[src/rtl/ccl_frame_sequencer.sv]
// ccl_frame_sequencer: frame-level controller for the connected-components
// labeling datapath. Runs one frame as clear -> raster scan -> merge-stack
// drain -> (optional) merge-table flatten, then pulses done.
//
// Build option: define CCL_FLATTEN_EN to compile in the flatten pass
// (FLAT_RD/FLAT_WR). Without it the drain goes straight to DONE and the merge
// table is left with chained entries.
//
// The label word width comes from the WORD_SIZE macro (defaults to 16).

`ifndef WORD_SIZE
`define WORD_SIZE 16
`endif

module ccl_frame_sequencer #(
  parameter int FRAME_W = 640,
  parameter int FRAME_H = 480,
  parameter int XW      = 10,
  parameter int YW      = 9
) (
  input  logic                      clk,
  input  logic                      reset_n,
  input  logic                      start,
  input  logic                      pixel_valid,
  output logic                      pixel_ready,
  output logic                      label_en,
  output logic                      clr,
  output logic [XW-1:0]             x,
  output logic [YW-1:0]             y,
  input  logic [`WORD_SIZE-1:0]     num_labels,
  input  logic                      stack_empty,
  input  logic [2*`WORD_SIZE-1:0]   stack_top,
  output logic                      stack_pop,
  output logic [`WORD_SIZE-1:0]     tbl_raddr,
  input  logic [`WORD_SIZE-1:0]     tbl_rdata,
  output logic                      tbl_we,
  output logic [`WORD_SIZE-1:0]     tbl_waddr,
  output logic [`WORD_SIZE-1:0]     tbl_wdata,
  output logic                      busy,
  output logic                      done
);

  localparam int WS = `WORD_SIZE;

  localparam logic [2:0] S_IDLE    = 3'd0;
  localparam logic [2:0] S_INIT    = 3'd1;
  localparam logic [2:0] S_SCAN    = 3'd2;
  localparam logic [2:0] S_DRAIN   = 3'd3;
`ifdef CCL_FLATTEN_EN
  localparam logic [2:0] S_FLAT_RD = 3'd4;
  localparam logic [2:0] S_FLAT_WR = 3'd5;
`endif
  localparam logic [2:0] S_DONE    = 3'd6;

  // Last column / last row of the frame, sized to the counters.
  localparam logic [XW-1:0] X_LAST = XW'(FRAME_W - 1);
  localparam logic [YW-1:0] Y_LAST = YW'(FRAME_H - 1);

  logic [2:0]    state_q, state_d;
  logic [XW-1:0] x_q, x_d;
  logic [YW-1:0] y_q, y_d;

`ifdef CCL_FLATTEN_EN
  // i walks labels 1..num_labels-1; r holds the parent read in FLAT_RD.
  logic [WS-1:0] i_q, i_d;
  logic [WS-1:0] r_q, r_d;
`else
  // Label count only matters to the flatten pass.
  logic unused_num_labels;
  assign unused_num_labels = ^num_labels;
`endif

  // Next-state and output decode from the current state and live inputs.
  always_comb begin
    // NOTE: every output and next-state value gets a default first so no
    // path through the case statement can infer a latch.
    state_d     = state_q;
    x_d         = x_q;
    y_d         = y_q;
    pixel_ready = 1'b0;
    label_en    = 1'b0;
    clr         = 1'b0;
    stack_pop   = 1'b0;
    tbl_raddr   = '0;
    tbl_we      = 1'b0;
    tbl_waddr   = '0;
    tbl_wdata   = '0;
    done        = 1'b0;
`ifdef CCL_FLATTEN_EN
    i_d         = i_q;
    r_d         = r_q;
`endif
    case (state_q)
      S_IDLE: begin
        if (start) state_d = S_INIT;
      end
      S_INIT: begin
        clr     = 1'b1;
        x_d     = '0;
        y_d     = '0;
        state_d = S_SCAN;
      end
      S_SCAN: begin
        pixel_ready = 1'b1;
        label_en    = pixel_valid;
        if (pixel_valid) begin
          if (x_q == X_LAST) begin
            x_d = '0;
            if (y_q == Y_LAST) begin
              y_d     = '0;
              state_d = S_DRAIN;
            end else begin
              y_d = y_q + 1'b1;
            end
          end else begin
            x_d = x_q + 1'b1;
          end
        end
      end
      S_DRAIN: begin
        if (stack_empty) begin
`ifdef CCL_FLATTEN_EN
          i_d     = WS'(1);
          state_d = S_FLAT_RD;
`else
          state_d = S_DONE;
`endif
        end else begin
          // Retire one {max,min} pair: table[max] <= table[min].
          stack_pop = 1'b1;
          tbl_raddr = stack_top[WS-1:0];
          tbl_we    = 1'b1;
          tbl_waddr = stack_top[2*WS-1:WS];
          tbl_wdata = tbl_rdata;
        end
      end
`ifdef CCL_FLATTEN_EN
      S_FLAT_RD: begin
        if (i_q >= num_labels) begin
          state_d = S_DONE;
        end else begin
          tbl_raddr = i_q;
          r_d       = tbl_rdata;
          state_d   = S_FLAT_WR;
        end
      end
      S_FLAT_WR: begin
        // Parent r < i was already flattened, so table[r] is a root.
        tbl_raddr = r_q;
        tbl_we    = 1'b1;
        tbl_waddr = i_q;
        tbl_wdata = tbl_rdata;
        i_d       = i_q + 1'b1;
        state_d   = S_FLAT_RD;
      end
`endif
      S_DONE: begin
        done    = 1'b1;
        state_d = S_IDLE;
      end
      default: state_d = S_IDLE;
    endcase
  end

  // State and counter registers; reset discards any partial frame.
  always_ff @(posedge clk or negedge reset_n) begin
    if (!reset_n) begin
      state_q <= S_IDLE;
      x_q     <= '0;
      y_q     <= '0;
`ifdef CCL_FLATTEN_EN
      i_q     <= '0;
      r_q     <= '0;
`endif
    end else begin
      // NOTE: non-blocking assignments so every register samples the
      // pre-edge values, independent of statement order.
      state_q <= state_d;
      x_q     <= x_d;
      y_q     <= y_d;
`ifdef CCL_FLATTEN_EN
      i_q     <= i_d;
      r_q     <= r_d;
`endif
    end
  end

  assign x    = x_q;
  assign y    = y_q;
  assign busy = (state_q != S_IDLE);

endmodule

[config.mk]
export PLATFORM = ihp-sg13g2
export DESIGN_NAME = ccl_frame_sequencer
export DESIGN_NICKNAME = d
export VERILOG_FILES = /design/src/rtl/ccl_frame_sequencer.sv
export SDC_FILE = /design/constraint.sdc
export NUM_CORES = 1
export LEC_CHECK = 0
export BUFFER_PORTS_ARGS = -buffer_cell sg13g2_buf_1
export CAP_MARGIN = 20
export CELL_PAD_IN_SITES_DETAIL_PLACEMENT = 1
export CELL_PAD_IN_SITES_GLOBAL_PLACEMENT = 1
export CORE_MARGIN = 20
export CORE_UTILIZATION = 28
export DETAILED_ROUTE_END_ITERATION = 6
export PLACE_DENSITY = 0.8
export SETUP_SLACK_MARGIN = 0.05
export SYNTH_ARGS = -nofsm -noshare
export SYNTH_HDL_FRONTEND = slang
export SYNTH_SLANG_ARGS = --single-unit
[constraint.sdc]
create_clock -name clk -period 1.6 [get_ports clk]
set_clock_uncertainty 0.1 [all_clocks]
set_input_delay 0.16 -clock clk [delete_from_list [all_inputs] [get_ports clk]]
set_output_delay 0.16 -clock clk [all_outputs]
set_load 0.01 [all_outputs]
; Yosys cells after proc, flatten, opt, wreduce, memory -nomap -nowiden
; Cells that the tools add are included.
[word_totals]
inputBits = 69
ff_bits = 22
wordCells = 47
mem_bits_rw = 0
mem_bits_ro = 0
n_memories = 0
latchBits = 0
[classes]
magnitude_cmp = 0
muxes = 25
addsub = 2
n_eq_ne = 11
n_div = 0
reduce_logical = 6
shift = 0
mul = 0
n_bitwise = 0
[op_table]
columns = op, n
row1 = two-way mux 16 bit, 6
row2 = two-way mux 9 bit, 3
row3 = two-way mux 10 bit, 2
row4 = one-hot mux 10 bit (2 select lines), 1
row5 = one-hot mux 9 bit (2 select lines), 1
row6 = two-way mux 3 bit, 5
row7 = one-hot mux 3 bit (4 select lines), 1
row8 = adder 10 x 1 -> 10 bit (second input constant), 1
row9 = equality test 10 bit (second input constant), 1
row10 = inequality test 2 bit (second input constant), 5
row11 = adder 9 x 1 -> 9 bit (second input constant), 1
row12 = equality test 9 bit (second input constant), 1
row13 = equality test 3 x 2 -> 1 bit (second input constant), 2
row14 = two-way mux 1 bit, 6
row15 = AND reduction 5 bit, 1
row16 = equality test 3 x 1 -> 1 bit (second input constant), 1
row17 = equality test 3 bit (second input constant), 1
row18 = logical NOT 3 bit, 1
row19 = AND reduction 3 bit, 1
row20 = nonzero test 3 bit, 1
row21 = AND reduction 2 bit, 1
row22 = nonzero test 2 bit, 1

; Depth between registers and ports, before layout
; Gate-level depths: netlist of run 1.
[depth]
word_depth = 5
depth_mapped = 8
ltp_nobuf = 8

; Worst setup path after synthesis of run 1
; No wires, ideal clock.
[synth_path]
path_kind = reg2reg
from = register x_q[0] (netlist: x[0])
to = register y_q[3] (netlist: y[3])
synth_period_minus_slack_ns = 1.285
path_slack_ns = 0.315
setup_time_ns = 0.118
path_stages_with_launch = 7
arrival_time_ns = 1.068
required_ns = 1.382
cell_sequence = dfrbpq_1 -> and4_2 -> nand4_1 -> buf_4 -> a21oi_2 -> nand4_1 -> mux2_1
[synth_via]
elab_chain_len = 3
[synth_rtl]
columns = element, line_no
row1 = start: declaration, 60  ; logic [XW-1:0] x_q, x_d;
row2 = start signal: assignment, 169  ; x_q <= '0;
row3 = start signal: assignment, 179  ; x_q <= x_d;
row4 = equality test 10 bit, 107  ; if (x_q == X_LAST) begin
row5 = inequality test 2 bit (no line), --
row6 = AND reduction 3 bit (no line), --
row7 = end signal: assignment, 180  ; y_q <= y_d;
row8 = end: declaration, 61  ; logic [YW-1:0] y_q, y_d;
; Every way passes these cells.
; A chain may end at the register's enable or synchronous reset.

; Final worst setup path of run 1
[layout_path]
from = register x_q[1] (netlist: x[1])
to = register y_q[5] (netlist: y[5])
; Same word-level chain as after synthesis.

==> qor.txt, run 1 <==
width of the die -> 138 µm
Top FF cell, synth -> dfrbpq_1
fillers -> 741
Final Critical Period -> 1.42 ns
TritonCTS buffer count -> 5
Critical Path AT -> 1.40 ns
Vias -> 1720
setup TNS -> 0 ns
Pwr per Cell Area -> 461 nW/µm²
sequential area share after synthesis -> 39.9%
Lkg Pwr -> 320 nW
Worst-Margin Slew -> 0.222 ns
hold buffers post-CTS -> 0
CP startpoint kind -> flip-flop
syn_nets -> 261
Layout area overhead -> 39.4%
highest metal used -> Metal4
post-route ant nets -> 0
synth warn -> 1
grt ovf -> 0
Worst VDD drop -> 4.42 mV
Crit path required time -> 1.58 ns
routed len/inst -> 27.4 µm
Clock transition at path regs -> 0.05 ns
initial antenna violation count -> 0
Slew Limit Fails -> 0
Num Clock Sinks -> 22
Netlist cell types -> 31
Initial Utilization -> 29.2%
setup violators final -> 0
Metal2 wire length -> 5420 µm
WS Path Type -> reg -> reg
wire length on Metal3 -> 3710 µm
Die ar. -> 19100 µm²
GPL Wtd Cong -> 0.624
first-pass iteration count of the detailed router -> 4
nets@finish -> 404
Fin. Hold Viols -> 0
drc violations -> 0
crit path max-delay cell type -> dfrbpq_1
Via density -> 5.13
Tapcells -> 0
PortBufs -> 126
I/O Pins -> 143
ant diodes -> 0
Syn Std Cell Area -> 2700 µm²
final instance area -> 3770 µm²
WL Metal4 -> 34 µm
RSZ-0062 raised after global routing -> false
max-fanout violation count -> 0
first-pass GRT wire length -> 13400 µm
#FFs+latches synth -> 22
dpl ws -> 0.199 ns
share of layout cells above drive strength 1 -> 5.97%
CTS Root Cell -> buf_4
Worst-Skew Late Latency -> 0.20 ns
placed instance area -> 3650 µm²
Worst Slack Setup Final -> 0.178 ns
fin crit share -> 88.9%
worst-path cell chain -> and4_2 -> nand4_1 -> buf_2 -> a21oi_2 -> buf_1 -> a21oi_1 -> mux2_1
max cap viols -> 0
Starting DRT DRC Count -> 59
Final Power -> 1.74 mW
Synth Instances -> 192
Total Wirelength -> 9170 µm
final hold slack -> 0.0414 ns
Core ar. -> 9250 µm²
CTS tree -> done
critical path peak fanout -> 7
post-DP HPWL -> 8060 µm
Fmax -> 0.703 GHz
CP max stage delay -> 0.24 ns
status -> completed
maximum buffer depth of the clock tree -> 2
Row Count -> 25
max_slew headroom -> 91.2%
worst min path class -> in -> reg
vias in the first global route -> 1846
Syn Area/Cell -> 14.1 µm²
Crit. End Element -> flip-flop
gr usage total -> 6.39%
largest net degree at the start of global routing -> 9
Die H -> 138 µm
H-tree levels -> 2
-- synth_stat cells, types with 2 or more instances --
cell type | number | area share, %
o21ai_1 | 10 | 3.4
and2_1 | 56 | 19
and4_1 | 3 | 1.6
nor2_1 | 12 | 3.2
nand3b_1 | 2 | 0.94
inv_1 | 8 | 1.6
nand2b_1 | 5 | 1.7
a21oi_1 | 10 | 3.4
xnor2_1 | 3 | 1.6
nor2b_1 | 3 | 1.0
nor4_1 | 5 | 2.0
a21oi_2 | 2 | 1.1
dfrbpq_1 | 22 | 40
nand2_1 | 10 | 2.7
nand3_1 | 6 | 2.0
inv_2 | 2 | 0.54
buf_1 | 7 | 1.9
a21o_1 | 2 | 0.94
xor2_1 | 2 | 1.1
mux2_1 | 3 | 2.0
and3_1 | 4 | 1.9
nand4_1 | 3 | 1.2
nor3_1 | 4 | 1.3
-- area by class of cell --
type	instances	area, µm²	area share [%]
multi-input cells	150	1480	39.2
flip-flops and latches	22	1080	28.6
repair buffers	146	1070	28.5
clock buffers	5	72.6	1.93
inverters	10	58.1	1.54
clock inverters	2	10.9	0.289
-- sequential cells by signal (all words and copies together) (netlist names) --
signal   count
x           10
y            9
state_q      3
-- critical path: cells and delay by family (launching register included) --
| kind | cells | cell delay, ns |
|---|---|---|
| muxes | 1 | 0.12 |
| AOI/OAI and AO/OA | 2 | 0.19 |
| and+or+nand+nor | 2 | 0.37 |
| buffers and inverters | 2 | 0.30 |
| DFF | 1 | 0.24 |
-- power by group --
group          total, mW  internal, mW  switching [mW]
Sequential         0.892         0.846          0.0457
Combinational      0.600         0.244           0.357
Clock              0.245         0.119           0.126
Total               1.74          1.21           0.528
-- stage by stage --
step	utilization, %	std cells
global placement	39.5	326
detailed placement	39.5	326
finish	40.7	335
global route	40.7	335
floorplan	-	192
CTS	40.4	333
-- cell usage in the layout (no fill, tap or decap), types with 4 or more instances in the layout --
cell type / instances
inv_1: 10
and2_1: 56
o21ai_1: 10
dfrbpq_1: 22
nor2_1: 12
nand2_1: 10
buf_2: 7
nor4_1: 5
buf_4: 5
nand3_1: 6
buf_1: 139
nand2b_1: 5
and3_1: 4
a21oi_1: 10
-- worst paths after layout --
path	slack, ns	to	from	cells after the start
max	0.18	y[5]	x[1]	7
min	0.04	state_q[2]	stack_empty	3
max reg2reg	0.18	y[5]	x[1]	7
min reg2reg	0.24	y[8]	y[8]	2
max in group asynchronous	0.91	x[6]	reset_n	2
min in group asynchronous	0.20	y[4]	reset_n	1
-- layer usage --
| layer | global-route usage [%] | vias to the layer above |
|---|---|---|
| Metal4 | 0 | 0 |
| Metal1 | - | 933 |
| Metal2 | 17.0 | 778 |
| Metal3 | 9.52 | 9 |
| Metal5 | 0 | - |
-- cells by family (layout without fill, tap and decap cells) --
logic type	Yosys count	in the layout	synth area share, %
xor gates and xnor gates	5	5	2.68
AOI/OAI and AO/OA	24	24	8.72
buffers and inverters	20	163	5.77
DFF	22	22	39.9
and+or+nand+nor	117	117	40.2
muxes	4	4	2.75
-- what timing repair did --
action,CTS,global route
resized for setup,1,6
setup buffers,0,2
cloned,0,0
setup endpoints to repair,3,37
Note: power is estimated with default switching activity, not from simulation.
==> run 2, diff against run 1 <==
--- a/config.mk
+++ b/config.mk
@@ -10,9 +10,9 @@
 export CELL_PAD_IN_SITES_DETAIL_PLACEMENT = 1
 export CELL_PAD_IN_SITES_GLOBAL_PLACEMENT = 1
 export CORE_MARGIN = 20
-export CORE_UTILIZATION = 28
+export CORE_UTILIZATION = 30
 export DETAILED_ROUTE_END_ITERATION = 6
-export PLACE_DENSITY = 0.8
+export PLACE_DENSITY = 0.85
 export SETUP_SLACK_MARGIN = 0.05
 export SYNTH_ARGS = -nofsm -noshare
 export SYNTH_HDL_FRONTEND = slang
==> constraint.sdc (replaced) <==
create_clock -name clk -period 1.8 [get_ports clk]
set_clock_uncertainty 0.1 [all_clocks]
set_input_delay 0.18 -clock clk [delete_from_list [all_inputs] [get_ports clk]]
set_output_delay 0.18 -clock clk [all_outputs]
set_load 0.01 [all_outputs]
==> run 2 against run 1 <==
Compared with the run above: combinational power fell by 15%; maximum frequency fell by 6.4%; register-to-register slack improved by 0.10 ns; critical path type unchanged; largest cell class unchanged.
==> qor.txt, run 2 (same netlist as run 1, synthesis figures left out) <==
Psw -> 466 µW
Total Wirelength -> 9220 µm
# placed instances -> 324
Die ar. -> 18200 µm²
drc violations -> 0
I/O Pins -> 143
RSZ-0062 raised after global routing -> false
CTS tree -> done
post-route ant nets -> 0
Slew Limit Fails -> 0
placed instance area -> 3640 µm²
maximum buffer depth of the clock tree -> 2
hold buffers post-CTS -> 0
final instance area -> 3720 µm²
CP startpoint kind -> flip-flop
Multi-input gate area -> 1470 µm²
Final Critical Period -> 1.52 ns
Via density -> 5.20
commonest non-fill, non-tap cell in the layout -> buf_1
Comb power frac -> 33.4%
fin crit share -> 84.4%
wire length on Metal3 -> 3400 µm
final core utilization -> 43.4%
first-pass GRT wire length -> 13700 µm
setup violators final -> 0
max cap viols -> 0
WS Path Type -> reg -> reg
clock group share of total power -> 14.3%
TritonCTS buffer count -> 5
Lkg Pwr -> 279 nW
Vias -> 1721
Critical Path AT -> 1.49 ns
WL Metal4 -> 60 µm
CTS Root Cell -> buf_4
post-DP HPWL -> 8040 µm
max_slew headroom -> 87.3%
Die H -> 135 µm
reg-to-reg slack, setup -> 0.28 ns
Crit. End Element -> flip-flop
largest net degree at the start of global routing -> 9
Worst-Skew Late Latency -> 0.19 ns
first-pass iteration count of the detailed router -> 4
Tapcells -> 0
CP delay by family, top -> simple AND/OR/NAND/NOR gates
Row Count -> 24
Worst-Margin Slew -> 0.319 ns
Metal2 wire length -> 5770 µm
max reg flops -> 10
CTS resizes -> 0
Pwr per Cell Area -> 410 nW/µm²
cell-internal power -> 1.06 mW
width of the die -> 135 µm
ant diodes -> 0
Crit path required time -> 1.77 ns
GPL Wtd Cong -> 0.615
Fin. Hold Viols -> 0
vias in the first global route -> 1821
H-tree levels -> 2
worst min path class -> in -> reg
routed len/inst -> 27.9 µm
max-fanout violation count -> 0
Core ar. -> 8580 µm²
Clock transition at path regs -> 0.04 ns
nets@finish -> 400
Layout area overhead -> 37.6%
setup TNS -> 0 ns
Critical path buffers and inverters -> 0
status -> completed
CP max stage delay -> 0.31 ns
Starting DRT DRC Count -> 71
Fmax -> 0.659 GHz
postcts setup bufs -> 0
gr usage total -> 7.01%
Cell Count, Final, Fillers Out -> 331
worst-path cell chain -> and4_2 -> nand4_1 -> nor2_1 -> nand3_1 -> a21oi_1
PortBufs -> 126
critical path peak fanout -> 7
Seq pwr share -> 52.4%
grt ovf -> 0
fillers -> 694
Num Clock Sinks -> 22
crit path max-delay cell type -> nand4_1
most frequent cells in the layout -> buf_1 (142), and2_1 (56), dfrbpq_1 (22)
register area -> 1080 µm²
switching part of the total -> 30.5%
Worst VDD drop -> 5.33 mV
Initial Utilization -> 31.5%
initial antenna violation count -> 0
share of layout cells above drive strength 1 -> 3.63%
## run 2: cell count changes in the layout (fill, tap and decap cells not counted)
cell    previous run  this run
buf_1            139       142
buf_2              7         0
nor3_1             3         4
nor3_2             1         0
## run 2: power by group through the flow
stage | combinational [mW] | clock (mW) | sequential (mW)
floorplan | 0.310 | 0 | 0.805
global placement | 0.504 | 0 | 0.802
detailed placement | 0.515 | 0 | 0.806
CTS | 0.520 | 0.224 | 0.798
global route | 0.570 | 0.239 | 0.805
finish | 0.509 | 0.217 | 0.799
## run 2: routing by layer
layer | track usage, % | part of all wire, %
Metal4 | 0 | 0.65
Metal3 | 9.15 | 37
Metal5 | 0 | 0
Metal2 | 20.4 | 63
## run 2: through the flow
step	hold WS (ns)	power, mW	setup WS (ns)
floorplan	0.167	1.12	0.515
global placement	0.208	1.31	0.358
detailed placement	0.225	1.32	0.288
CTS	0.0558	1.54	0.264
global route	0.0685	1.61	0.132
finish	0.0584	1.53	0.282
## run 2: final timing paths
check	start	endpoint	cells after the start
worst max-delay path	x[0]	state_q[0]	5
worst min-delay path	stack_empty	state_q[2]	3
worst max register to register	x[0]	state_q[0]	5
worst min register to register	y[7]	y[7]	1
max in group asynchronous	reset_n	x[1]	2
min in group asynchronous	reset_n	y[0]	1
## run 2: tightest hold or removal path, delay by kind of cell
kind                   cells  cell delay [ns]
buffers and inverters      2             0.11
AND/OR/NAND/NOR            1             0.03
## run 2: final cells by class
type | count | area share (%)
multi-input combinational | 150 | 39.5
inverter | 10 | 1.56
clock inverter | 2 | 0.293
timing repair buffer | 142 | 27.7
clock buffer | 5 | 1.95
sequential | 22 | 29.0
